`config.mk`:
```
export PLATFORM = ihp-sg13g2
export DESIGN_NAME = vga_sync_receiver
export DESIGN_NICKNAME = d
export VERILOG_FILES = /design/src/rtl/vga_sync_receiver.sv
export SDC_FILE = /design/constraint.sdc
export NUM_CORES = 1
export LEC_CHECK = 0
export BUFFER_PORTS_ARGS = -buffer_cell sg13g2_buf_2
export CORE_ASPECT_RATIO = 0.5
export CORE_UTILIZATION = 50
export CTS_CLUSTER_SIZE = 5
export DETAILED_ROUTE_END_ITERATION = 8
export PLACE_DENSITY = 0.74
export SYNTH_ARGS = -nofsm -noshare
export SYNTH_HDL_FRONTEND = slang
export SYNTH_SLANG_ARGS = --single-unit
```
`constraint.sdc`:
```
create_clock -name clk -period 1.67 [get_ports clk]
set_clock_uncertainty 0.2 [all_clocks]
set_input_delay 0.0835 -clock clk [delete_from_list [all_inputs] [get_ports clk]]
set_output_delay 0.0835 -clock clk [all_outputs]
set_load 0.02 [all_outputs]
```
`src/rtl/vga_sync_receiver.sv`:
```
// Recovers pixel coordinates and line/frame timing from an incoming hs/vs/de stream,
// locking once LOCK_FRAMES consecutive frames match the configured raster.
module vga_sync_receiver #(
  parameter int H_TOTAL     = 800,
  parameter int V_TOTAL     = 525,
  parameter int H_ACTIVE    = 640,
  parameter int V_ACTIVE    = 480,
  parameter int LOCK_FRAMES = 2
) (
  input  logic       clk,
  input  logic       rst,
  input  logic       hs_in,
  input  logic       vs_in,
  input  logic       de_in,
  output logic [9:0] x,
  output logic [8:0] y,
  output logic       pixel_valid,
  output logic       locked,
  output logic       frame_start,
  output logic [9:0] line_len,
  output logic [9:0] frame_lines,
  output logic       timing_err,
  output logic [7:0] err_count
);

  localparam logic [9:0] H_TOT   = 10'(H_TOTAL);
  localparam logic [9:0] V_TOT   = 10'(V_TOTAL);
  localparam logic [9:0] H_ACT   = 10'(H_ACTIVE);
  localparam logic [8:0] V_ACT   = 9'(V_ACTIVE);
  localparam logic [7:0] LOCK_N  = 8'(LOCK_FRAMES);
  localparam logic [9:0] CNT_MAX = 10'h3FF;

  typedef enum logic [1:0] {SEARCH, VERIFY, LOCKED} state_t;

  function automatic logic [9:0] sat_inc10(input logic [9:0] v);
    return (v == CNT_MAX) ? v : v + 10'd1;
  endfunction

  function automatic logic [7:0] sat_inc8(input logic [7:0] v);
    return (v == 8'hFF) ? v : v + 8'd1;
  endfunction

  logic       s1_hs, s1_vs, s1_de;
  logic       s2_hs, s2_vs;
  logic       hs_fall, vs_fall;
  logic [9:0] h_cnt, v_cnt;
  logic       h_seen, v_seen;
  logic [9:0] line_meas, frame_meas;
  logic       line_bad, len_bad, watchdog;
  logic       frame_bad, frame_bad_now, frame_good;
  logic [9:0] x_cnt, x_base, x_pix;
  logic       x_ovf;
  logic [8:0] y_cnt, y_nx;
  logic       y_full, y_full_nx, y_ovf;
  logic       line_de;
  state_t     state;
  logic [7:0] good_cnt;

  // Stage s1/s2: input capture and edge history
  always_ff @(posedge clk) begin
    if (rst) begin
      s1_hs <= 1'b1;
      s1_vs <= 1'b1;
      s1_de <= 1'b0;
      s2_hs <= 1'b1;
      s2_vs <= 1'b1;
    end else begin
      s1_hs <= hs_in;
      s1_vs <= vs_in;
      s1_de <= de_in;
      s2_hs <= s1_hs;
      s2_vs <= s1_vs;
    end
  end

  assign hs_fall    = s2_hs & ~s1_hs;
  assign vs_fall    = s2_vs & ~s1_vs;
  assign line_meas  = sat_inc10(h_cnt);
  assign frame_meas = sat_inc10(v_cnt);
  // A line ending right as h_cnt saturates is a measurement, not a watchdog trip
  assign watchdog   = (h_cnt == CNT_MAX) & ~hs_fall;
  assign line_bad   = hs_fall & h_seen & (line_meas != H_TOT);
  assign len_bad    = vs_fall & v_seen & (frame_meas != V_TOT);

  assign x_base = hs_fall ? 10'd0 : x_cnt;
  assign x_ovf  = s1_de & (x_base == H_ACT);
  assign x_pix  = x_ovf ? H_ACT - 10'd1 : x_base;

  always_comb begin
    y_nx      = y_cnt;
    y_full_nx = y_full;
    if (vs_fall) begin
      y_nx      = '0;
      y_full_nx = 1'b0;
    end else if (hs_fall && line_de) begin
      if (y_cnt == V_ACT - 9'd1) y_full_nx = 1'b1;
      else                       y_nx      = y_cnt + 9'd1;
    end
  end

  assign y_ovf         = s1_de & y_full_nx;
  assign frame_bad_now = frame_bad | line_bad | x_ovf | y_ovf;
  assign frame_good    = v_seen & (frame_meas == V_TOT) & ~frame_bad_now;

  // Period measurement and raster position tracking
  always_ff @(posedge clk) begin
    if (rst) begin
      h_cnt       <= '0;
      v_cnt       <= '0;
      h_seen      <= 1'b0;
      v_seen      <= 1'b0;
      line_len    <= '0;
      frame_lines <= '0;
      frame_bad   <= 1'b0;
      x_cnt       <= '0;
      y_cnt       <= '0;
      y_full      <= 1'b0;
      line_de     <= 1'b0;
    end else begin
      h_cnt <= hs_fall ? 10'd0 : sat_inc10(h_cnt);
      if (hs_fall && h_seen) line_len <= line_meas;
      if (watchdog)     h_seen <= 1'b0;
      else if (hs_fall) h_seen <= 1'b1;

      if (vs_fall)      v_cnt <= '0;
      else if (hs_fall) v_cnt <= sat_inc10(v_cnt);
      if (vs_fall && v_seen) frame_lines <= frame_meas;
      if (watchdog)     v_seen <= 1'b0;
      else if (vs_fall) v_seen <= 1'b1;

      if (vs_fall)                           frame_bad <= 1'b0;
      else if (line_bad || x_ovf || y_ovf)   frame_bad <= 1'b1;

      if (x_ovf)        x_cnt <= H_ACT - 10'd1;
      else if (s1_de)   x_cnt <= x_base + 10'd1;
      else if (hs_fall) x_cnt <= '0;

      if (hs_fall)    line_de <= s1_de;
      else if (s1_de) line_de <= 1'b1;

      y_cnt  <= y_nx;
      y_full <= y_full_nx;
    end
  end

  // Lock FSM with error reporting
  always_ff @(posedge clk) begin
    if (rst) begin
      state      <= SEARCH;
      locked     <= 1'b0;
      good_cnt   <= '0;
      timing_err <= 1'b0;
      err_count  <= '0;
    end else begin
      timing_err <= 1'b0;
      if (watchdog) begin
        state    <= SEARCH;
        locked   <= 1'b0;
        good_cnt <= '0;
        if (state == LOCKED) begin
          timing_err <= 1'b1;
          err_count  <= sat_inc8(err_count);
        end
      end else begin
        if (state == LOCKED && (line_bad || len_bad)) begin
          timing_err <= 1'b1;
          err_count  <= sat_inc8(err_count);
        end
        if (vs_fall) begin
          case (state)
            SEARCH: begin
              state    <= VERIFY;
              locked   <= 1'b0;
              good_cnt <= '0;
            end
            VERIFY: begin
              if (frame_good) begin
                good_cnt <= good_cnt + 8'd1;
                if (good_cnt + 8'd1 >= LOCK_N) begin
                  state  <= LOCKED;
                  locked <= 1'b1;
                end
              end else begin
                good_cnt <= '0;
              end
            end
            LOCKED: begin
              if (!frame_good) begin
                state    <= VERIFY;
                locked   <= 1'b0;
                good_cnt <= '0;
              end
            end
            default: begin
              state  <= SEARCH;
              locked <= 1'b0;
            end
          endcase
        end
      end
    end
  end

  // Output stage: coordinates qualified by lock
  always_ff @(posedge clk) begin
    if (rst) begin
      pixel_valid <= 1'b0;
      frame_start <= 1'b0;
      x           <= '0;
      y           <= '0;
    end else begin
      pixel_valid <= s1_de & locked;
      frame_start <= vs_fall;
      if (s1_de && locked) begin
        x <= x_pix;
        y <= y_nx;
      end else begin
        x <= '0;
        y <= '0;
      end
    end
  end

endmodule

```
# Word-level counts from Yosys, hierarchy flattened
# Index checks and enable logic that the tools add are counted.
[totals]
regBits = 110
input_bits = 5
[classes]
n_addsub = 6
n_lt_le_gt_ge = 1
eq_ne = 14
n_mux = 32
n_bitwise = 20
reduce_logical = 21
[ops]
columns = ["operator", "n"]
rows = [
  ["$mux 10", 6],
  ["$mux 8", 6],
  ["$eq 10x10->1 const B", 4],
  ["$add 10x1->10 const B", 3],
  ["$mux 9", 3],
  ["$pmux 8 s3", 1],
  ["$ne 10x10->1 const B", 2],
  ["$add 8x1->8 const B", 2],
  ["$and 1x1->1", 12],
  ["$mux 1", 11],
  ["$reduce_or 2->1", 5],
  ["$add 9x1->9 const B", 1],
  ["$eq 9x9->1 const B", 1],
  ["$eq 8x8->1 const B", 1],
  ["$ge 8x2->1 const B", 1],
  ["$mux 2", 3],
  ["$ne 2x2->1 const B", 3],
  ["$pmux 2 s3", 1],
  ["$logic_and 1x1->1", 5],
  ["$not 1->1", 5],
  ["$reduce_and 4->1", 1],
  ["$reduce_bool 2->1", 2],
  ["$logic_or 1x1->1", 3],
  ["$or 1x1->1", 3],
  ["other kinds (9)", 9],
]

# Logic depth before layout (Yosys ltp)
# Gate-level depths: netlist of the first run.
[depth]
ltp_word = 11
depth_mapped = 11
mapped_depth_nobuf = 7

# Worst setup path after synthesis of the first run
# OpenSTA, ideal clock, no wires.
[synth_timing]
path_kind = "reg2reg"
startpoint = "register v_cnt[1]"
endpoint = "register good_cnt[1]"
setup_time_ns = 0.121
t_arrival_ns = 1.349
required_time_ns = 1.349
path_slack_ns = 0.000
path_stages_with_launch = 10
path_buffers = 2
path_cell_list = "dfrbpq_1 -> buf_8 -> and4_2 -> nand4_1 -> a21o_1 -> nor4_2 -> and4_1 -> buf_8 -> nand4_1 -> nand3_1"
[synth_between]
elab_chain_cells = 7
word_cells_on_any_way = 10
cone_classes = "add/sub: 1; eq/ne: 3; mux: 3; bitwise: 2; reduce/logical: 1"
[synth_lines]
columns = ["item", "line", "text"]
rows = [
  ["from (decl)", "46", "logic [9:0] h_cnt, v_cnt;"],
  ["from (signal assigned)", "126", "else if (hs_fall) v_cnt <= sat_inc10(v_cnt);"],
  ["$add 10x1->10 / $eq 10x10->1 (equally long branches)", "36", "return (v == CNT_MAX) ? v : v + 10'd1;"],
  ["$mux 10 *", "--", ""],
  ["$eq 10x10->1 *", "103", "assign frame_good = v_seen & (frame_meas == V_TOT) & ~frame_bad_now;"],
  ["$and 1x1->1 * (2 in series)", "103", ""],
  ["$mux 8 / $ne 2x2->1 (equally long branches)", "--", ""],
  ["$pmux 8 s3 / $reduce_and 3->1 (equally long branches)", "--", ""],
  ["to (signal assigned)", "178", "good_cnt <= good_cnt + 8'd1;"],
  ["to (decl)", "57", "logic [7:0] good_cnt;"],
]
# Mark *: on every way between the ends. The rest lies on a longest branch, timed or not.
# A chain may end at the register's enable or synchronous reset.

# Final worst setup path of the first run
[layout_timing]
startpoint = "register v_cnt[0]"
endpoint = "register good_cnt[3]"
# The elaborated chain is that of the path after synthesis.

==> flow_summary.toml, run 1 <==
[clocking]
cts_sinks = 109
cts_root_buf = "buf_8"
cts_buffer_depth = 2
clk_latency_ns = 0.30
clk_pin_slew_ns = 0.03
cts_tree = "built"
cts_buffers = 17
h-tree-depth = 4

[synth]
synth_ff_type = "dfrbpq_1"
netlist_top_cells_area = "dfrbpq_1, nand2_1, nor2_1"
synth_top_area_share_pct = 55.8
yosys.area.top_type = "dfrbpq_1"
synth_common_cells = "dfrbpq_1, nand2_1, nor2_1"
synth_warnings = 1
seq_area_frac_synth_pct = 55.8
ys_types = 33
yosysMostFrequentCell = "dfrbpq_1"
syn_area_um2 = 9570
synth_seq_cells = 109
syn_inst = 566
syn_avg_cell_area_um2 = 16.9

[detailed_routing]
dr_total_vias = 4175
wl_mm = 16.0
drt_iter0_markers = 222
firstDrtPassIters = 5
drc = 0
ant_nets = 0
wl_per_cell_um = 20.8
via_per_inst = 5.41

[timing]
drv_fanout = 1
grt_setup_unrepaired = "false"
final.setup.tns_ns = 0
setup_ws_ns = 0.106
worst_pin_slew_ns = 0.297
period_share_pct = 93.6
setup_viol = 0
timing.final.crit_period_ns = 1.56
hold_viol = 0
fmax_ghz = 0.640
slew_viol_final = 0
whs_ns = 0.0998
max_slew_margin_pct = 88.1

[place]
place_area_um2 = 10800
numPortBuffers = 55
dpl.hpwl_mm = 12.2
place_ws_ns = -0.00979
gp_congestion = 0.488

[die]
die_y_um = 133
ioPinCount = 56
core_um2 = 18500
num_rows = 25
die-width_um = 231
die_area_um2 = 30600
start_util_pct = 51.8
tap_cells = 0

[power]
p_switching_mw = 0.858
ir_drop_uv = 9510
combPwrFrac_pct = 2.7
power_density_nw_per_um2 = 503
p_seq_share_pct = 60.5
pwr-share-clk_pct = 36.8
p_leak_nw = 482
p_sw_share_pct = 14.5
internal_power_mw = 5.05

[run_status]
failed_checks = "max-fanout violations"
run_status = "finished, violations left"

[critical_path]
crit_required_ns = 1.65
timing.rr.start = "v_cnt[0]"
endpoint_kind = "register"
path_class = "register to register"
worstSetupStartpointType = "register"
timing.rr.end = "good_cnt[3]"
cp.arrival_ns = 1.54
rr_worst_depth = 8
worstPathMaxFanout = 6
r2r_slack_ns = 0.11

[finish]
syn2layout_area_growth_pct = 22.7
nNetsFinal = 776
drive_gt1_share_pct = 11.9
fin_util_pct = 63.6
diodes = 0
stdcell_area_um2 = 11700

[worst_hold_path]
min_from = "line_len[4]"
min_path_cells = 2
holdPathEnd = "line_len[4]"
worstHoldPathType = "register to register"

[grt]
grt_pass1_vias = 4261
track_usage_pct = 7.06
grt_pass1_wl_mm = 25.9
overflow = 0
grt_max_degree = 17
antenna_found_initial = 0

[job]
max_cap_violations = 0
[power by group through the flow]
stage	Clock, mW	Combinational (mW)	Sequential (mW)
floorplan	0	0.107	3.61
global placement	0	0.143	3.60
detailed placement	0	0.146	3.61
CTS	2.21	0.153	3.57
global route	2.30	0.180	3.57
finish	2.17	0.159	3.57
[worst max-delay path, stage by stage (launching register included)]
cell and delay [ns]:
dfrbpq_2 0.20, and4_2 0.18, nand4_1 0.13, a21o_1 0.17, nor4_2 0.11, and4_2 0.24
buf_2 0.12, o21ai_1 0.06, nand2_1 0.04
[layer usage]
layer,track usage (%),routed length [um]
Metal2,17.4,8430
Metal3,11.5,7210
Metal4,0,391
Metal5,0,0
[timing repair]
action	4_1_cts	5_1_grt
cloned	0	0
setup buffers	0	6
hold buffers	4	0
resized for setup	3	11
endpoints found under the hold margin	17	0
pin swaps	0	8
endpoints found under the setup margin	9	20
[layout make-up]
type	instances	area [um^2]
fillers	929	6720
tie cells	109	791
clock buffers	17	749
flip-flops and latches	109	5350
repair buffers	117	1010
inverters	28	152
multi-input cells	389	3680
clock inverters	3	16.3
[placed cells by master, fill, tap and decap left out, types with 2 or more instances in the layout]
cell,synthesis,layout
a21o_1,5,4
a21oi_1,42,42
a21oi_2,2,2
a221oi_1,8,8
a22oi_1,3,3
and2_1,24,24
and3_1,7,7
and4_1,8,5
and4_2,1,4
buf_1,26,52
buf_16,0,16
buf_2,3,59
buf_4,4,2
dfrbpq_1,109,106
dfrbpq_2,0,3
dlygate4sd3_1,0,4
inv_1,28,31
mux2_1,5,5
nand2_1,65,65
nand2b_1,12,11
nand3_1,22,22
nand4_1,8,8
nor2_1,64,63
nor2b_1,20,20
nor3_1,23,23
nor4_1,8,7
nor4_2,1,2
o21ai_1,30,30
or2_1,8,8
or3_1,2,2
tiehi,1,109
xnor2_1,12,12
xor2_1,7,7
[how the worst max path moves through the flow]
stage / to / start / slack (ns)
6_report: good_cnt[3] / v_cnt[0] / 0.11
5_1_grt: err_count[5] / v_cnt[0] / 0.001
2_1_floorplan: good_cnt[1] / v_cnt[1] / 0.0002
4_1_cts: locked / v_cnt[0] / 0.02
3_5_place_dp: good_cnt[0] / v_cnt[0] / -0.01
3_3_place_gp: good_cnt[0] / v_cnt[0] / 0.07
[stage by stage]
step / power (mW) / cells
2_1_floorplan: 3.71 / 674
3_3_place_gp: 3.75 / 742
3_5_place_dp: 3.75 / 742
4_1_cts: 5.93 / 766
5_1_grt: 6.05 / 772
6_report: 5.90 / 772
[state kept, by name (all words and copies together), names as in the netlist, 8 cells and up]
| register | flops |
|---|---|
| err_count | 8 |
| line_len | 10 |
| y | 9 |
| v_cnt | 10 |
| good_cnt | 8 |
| x_cnt | 10 |
| x | 10 |
| h_cnt | 10 |
| frame_lines | 10 |
| y_cnt | 9 |
[logic make-up after synthesis]
family	synth area share, %
AOI/OAI and AO/OA	9.34
xor gates and xnor gates	2.88
other	0.0758
buffers and inverters	5.93
muxes	0.948
DFF	55.8
and+or+nand+nor	25.0
(Power assumes the default switching activity.)
==> run 2, diff against run 1 <==
- CELL_PAD_IN_SITES_DETAIL_PLACEMENT: default -> 1
- CELL_PAD_IN_SITES_GLOBAL_PLACEMENT: default -> 1
- CORE_UTILIZATION: 50 -> 43
- PLACE_DENSITY: 0.74 -> default
- PLACE_DENSITY_LB_ADDON: default -> 0.1
==> run 2 against run 1 <==
Against the previous run:
- the flow still finishes with violations (max-fanout violations)
- maximum frequency fell by 3.5%
- combinational power rose by 5%
- first-iteration DRC count fell by 31%
- clock-buffer cell count did not move
- sequential share of layout area fell by 0.44 points
- routed wire length rose by 11%
- die area rose by 13%
- sequential cell count did not move
- largest cell class unchanged
- largest power group unchanged
==> flow_summary.toml, run 2 (same netlist as run 1, synthesis figures left out) <==
[run_status]
run_status = "finished, violations left"
failed_checks = "max-fanout violations"

[timing]
whs_ns = 0.0851
max_slew_margin_pct = 85.1
drv_fanout = 1
timing.final.crit_period_ns = 1.62
period_share_pct = 97.0
hold_viol = 0
setup_ws_ns = 0.0496
worst_pin_slew_ns = 0.373
setup_viol = 0
slew_viol_final = 0
fmax_ghz = 0.617
final.setup.tns_ns = 0

[finish]
diodes = 0
drive_gt1_share_pct = 12.4
syn2layout_area_growth_pct = 23.8
fillerInstances = 1433
nNetsFinal = 784
seqCellArea_um2 = 5340
multi_input_area_um2 = 3700
mostFrequentLayoutCell = "tiehi"
most-common-layout-cells = "tiehi, dfrbpq_1, nand2_1"

[critical_path]
path_class = "register to register"
crit_path_start = "v_cnt[0]"
timing.rr.start = "v_cnt[0]"
critical-path-top-delay-family = "simple AND/OR/NAND/NOR gates"
path_cells = "and4_2, nand4_1, a21o_1, a221oi_1, buf_4, nor3_1, xnor2_1, nor2_1"
crit_slowest_cell = "a221oi_1"
crit_required_ns = 1.65
worstSetupStartpointType = "register"
endpoint_kind = "register"
cpPeakStageDelay_ns = 0.21
cp.arrival_ns = 1.60
worstPathMaxFanout = 8
crit_buf_inv = 1

[place]
numPortBuffers = 55
gp_congestion = 0.504
dpl.hpwl_mm = 13.7
place_ws_ns = -0.0288

[detailed_routing]
ant_nets = 0
dr_total_vias = 4126
firstDrtPassIters = 4
drt_iter0_markers = 154
wl_mm = 17.8
wl_per_cell_um = 22.8
via_per_inst = 5.29
drc = 0

[grt]
track_usage_pct = 7.16
grt_pass1_wl_mm = 28.9
grt_max_degree = 17
overflow = 0
grt_pass1_vias = 4565
antenna_found_initial = 0

[worst_hold_path]
min_from = "s2_vs"
worstHoldPathType = "register to register"

[die]
start_util_pct = 44.5
tap_cells = 0
ioPinCount = 56
die-width_um = 246
die_y_um = 140
num_rows = 27
die_area_um2 = 34600
core_um2 = 21500

[power]
power_density_nw_per_um2 = 501
total_power_mw = 5.94
ir_drop_uv = 5620
p_leak_nw = 591

[clocking]
clk_pin_slew_ns = 0.03
cts_tree = "built"
cts_sinks = 109
cts_buffer_depth = 2
cts_buffers = 17
cts_root_buf = "buf_8"
clk_latency_ns = 0.30
h-tree-depth = 4

[job]
max_cap_violations = 0
-- run 2: cell types whose count changed in the layout (fill, tap and decap cells not counted), sizes merged --
| cell | delta |
|---|---|
| buf | +7 |
| dlygate4sd3 | +1 |
-- run 2: power by group --
| group | switching (mW) | internal [mW] |
|---|---|---|
| Sequential | 0.0131 | 3.56 |
| Combinational | 0.115 | 0.0528 |
| Clock | 0.759 | 1.44 |
-- run 2: worst paths after layout --
kind / endpoint / slack [ns] / cells past startpoint
hold / removal: frame_start / 0.09 / 2
hold reg to reg: frame_start / 0.09 / 2
setup reg to reg: err_count[1] / 0.05 / 8
setup / recovery: err_count[1] / 0.05 / 8
-- run 2: layout make-up --
type	instances	area share, %
flip-flops and latches	109	45.1
multi-input cells	389	31.2
repair buffers	125	9.29
tie cells	109	6.67
clock buffers	17	6.32
inverters	28	1.29
clock inverters	3	0.138
-- run 2: worst register-to-register path: cells and delay by family (launching register included) --
family,cells,stage delay [ns]
compound gates,2,0.39
xor+xnor,1,0.11
simple gates,4,0.44
buf+inv,1,0.18
flops,1,0.20
-- run 2: timing repair --
item,CTS,global route
gates cloned,0,0
hold endpoints to repair,22,0
pin swaps,0,10
hold buffers,5,0
resized for setup,1,12
setup endpoints to repair,1,18
setup buffers,0,6
-- run 2: layer usage --
| metal | track usage, % | up-vias | routed length [um] |
|---|---|---|---|
| Metal5 | 0 | - | 0 |
| Metal4 | 0 | 0 | 167 |
| Metal3 | 12.0 | 30 | 8200 |
| Metal2 | 17.2 | 1792 | 9430 |
| Metal1 | - | 2304 | - |
-- run 2: metrics by stage --
stage / instance area [um^2] / std cells / util [%]
final: 11900 / 780 / 55.1
after global routing: 11900 / 780 / 55.1
after CTS: 11800 / 774 / 54.7
after detailed placement: 10900 / 749 / 50.7
after global placement: 10900 / 749 / 50.7
after floorplan: 10400 / 674 / -
==> run 3, diff against run 2 <==
- CORE_UTILIZATION: 43 -> 50
- clock period: 1.67 -> 2.1 ns (I/O delays scaled with it)
==> run 3 against run 2 <==
Against the previous run:
- the run still ends with max-fanout violations unresolved
- combinational power decreased by 28%
- hold slack improved by 0.0079 ns
- sequential cell count unchanged
- setup slack improved by 0.097 ns
- clock power decreased by 21%
- critical endpoint is now good_cnt[1]
- largest cell class unchanged
- largest power group unchanged
==> flow_summary.toml, run 3 (same netlist as run 1, synthesis figures left out) <==
[timing]
grt_setup_unrepaired = "false"
max_slew_margin_pct = 87.4
period_share_pct = 93.0
slew_viol_final = 0
worst_pin_slew_ns = 0.316
fmax_ghz = 0.512
drv_fanout = 1
hold_viol = 0
setup_viol = 0
whs_ns = 0.0929
timing.final.crit_period_ns = 1.95
final.setup.tns_ns = 0

[critical_path]
timing.rr.end = "good_cnt[1]"
path_depth = 8
endpoint_kind = "register"
rr_worst_depth = 8
crit_buf_inv = 1
r2r_slack_ns = 0.15
endpoint = "good_cnt[1]"
path_class = "register to register"
worstPathMaxFanout = 8
timing.rr.start = "v_cnt[0]"
crit_path_start = "v_cnt[0]"
critical-path-top-delay-family = "simple AND/OR/NAND/NOR gates"
cp.arrival_ns = 1.93
worstSetupStartpointType = "register"
path_cells = "and4_2, nand4_1, a21o_1, nor4_2, and4_1, buf_1, nand3b_1, nand3_1"
crit_required_ns = 2.07
crit_slowest_cell = "dfrbpq_1"
cpPeakStageDelay_ns = 0.26

[worst_hold_path]
worstHoldPathType = "register to register"

[detailed_routing]
routedLengthmetal2_mm = 10.2
wl_per_cell_um = 24.1
dr_total_vias = 4077
wl_mm = 17.9
wl_metal3_mm = 7.47
ant_nets = 0
drc = 0
via_per_inst = 5.49
dr_wl_metal4_um = 155
drt_iter0_markers = 260
firstDrtPassIters = 4

[die]
ioPinCount = 56
core_um2 = 18500
die-width_um = 231
start_util_pct = 51.8
num_rows = 25
die_area_um2 = 30600
die_y_um = 133
tap_cells = 0

[finish]
syn2layout_area_growth_pct = 20.0
most-common-layout-cells = "dfrbpq_1, tiehi, nand2_1"
nNetsFinal = 746
fin_util_pct = 62.2
diodes = 0
drive_gt1_share_pct = 10.2

[clocking]
cts_buffers = 17
clk_latency_ns = 0.30
h-tree-depth = 4
cts_resized = 0
clk_pin_slew_ns = 0.03
cts_tree = "built"
cts_setup_buffers = 0
cts_sinks = 109
cts_root_buf = "buf_8"
cts_hold_buf = 5
cts_buffer_depth = 2

[job]
max_cap_violations = 0

[run_status]
failed_checks = "max-fanout violations"
run_status = "finished, violations left"

[power]
ir_drop_uv = 5720
power_density_nw_per_um2 = 409
p_leak_nw = 422

[place]
dpl.hpwl_mm = 13.3
numPortBuffers = 55
gp_congestion = 0.497

[grt]
grt_pass1_wl_mm = 29.1
track_usage_pct = 8.07
overflow = 0
grt_pass1_vias = 4463
grt_max_degree = 17
antenna_found_initial = 0
run 3: cell types whose count changed in the layout (fill, tap and decap cells not counted), moves of 2 or more:
cell,before,now
buf_1,55,27
buf_4,3,0
buf_2,61,55
nor3_1,21,23
and4_2,5,1
and4_1,4,8
nor2_2,2,0
nor3_2,2,0
nor2_1,62,64
run 3: final cells by class:
type | count | area [um^2]
fillers | 1195 | 6980
tie cells | 109 | 791
multi-input cells | 389 | 3660
clock buffers | 17 | 749
inverters | 28 | 152
repair buffers | 87 | 777
flip-flops and latches | 109 | 5340
clock inverters | 3 | 16.3
run 3: layer usage:
| layer | vias up | global-route usage [%] | part of all wire (%) |
|---|---|---|---|
| Metal5 | - | 0 | 0 |
| Metal3 | 31 | 12.2 | 42 |
| Metal4 | 0 | 0.103 | 0.87 |
| Metal2 | 1826 | 21.2 | 57 |
| Metal1 | 2220 | - | - |
run 3: worst min path at each step:
stage | from | end | slack [ns] | cells past startpoint
floorplan | de_in | s1_de | -0.005 | 1
global placement | de_in | s1_de | 0.06 | 2
detailed placement | de_in | s1_de | 0.06 | 2
CTS | s2_vs | frame_start | 0.09 | 2
global route | de_in | s1_de | 0.10 | 3
finish | s2_vs | frame_start | 0.09 | 2
run 3: power by group:
group	switching, mW	total [mW]	internal, mW
combinational	0.0869	0.121	0.0340
clock	0.584	1.73	1.14
sequential	0.0137	2.84	2.83
run 3: worst register-to-register path: stages (launching register included):
cell and delay, ns:
dfrbpq_1 0.26, and4_2 0.22, nand4_1 0.15, a21o_1 0.16, nor4_2 0.25, and4_1 0.24, buf_1 0.19, nand3b_1 0.12
nand3_1 0.05
run 3: metrics by stage:
stage	power [mW]	cell area (um^2)	cells	worst slack (ns)
after floorplan	2.95	10400	674	0.430
after global placement	2.98	10600	717	0.239
after detailed placement	2.98	10600	717	0.173
after CTS	4.72	11500	742	0.158
after global routing	4.81	11500	742	0.0342
final	4.69	11500	742	0.146
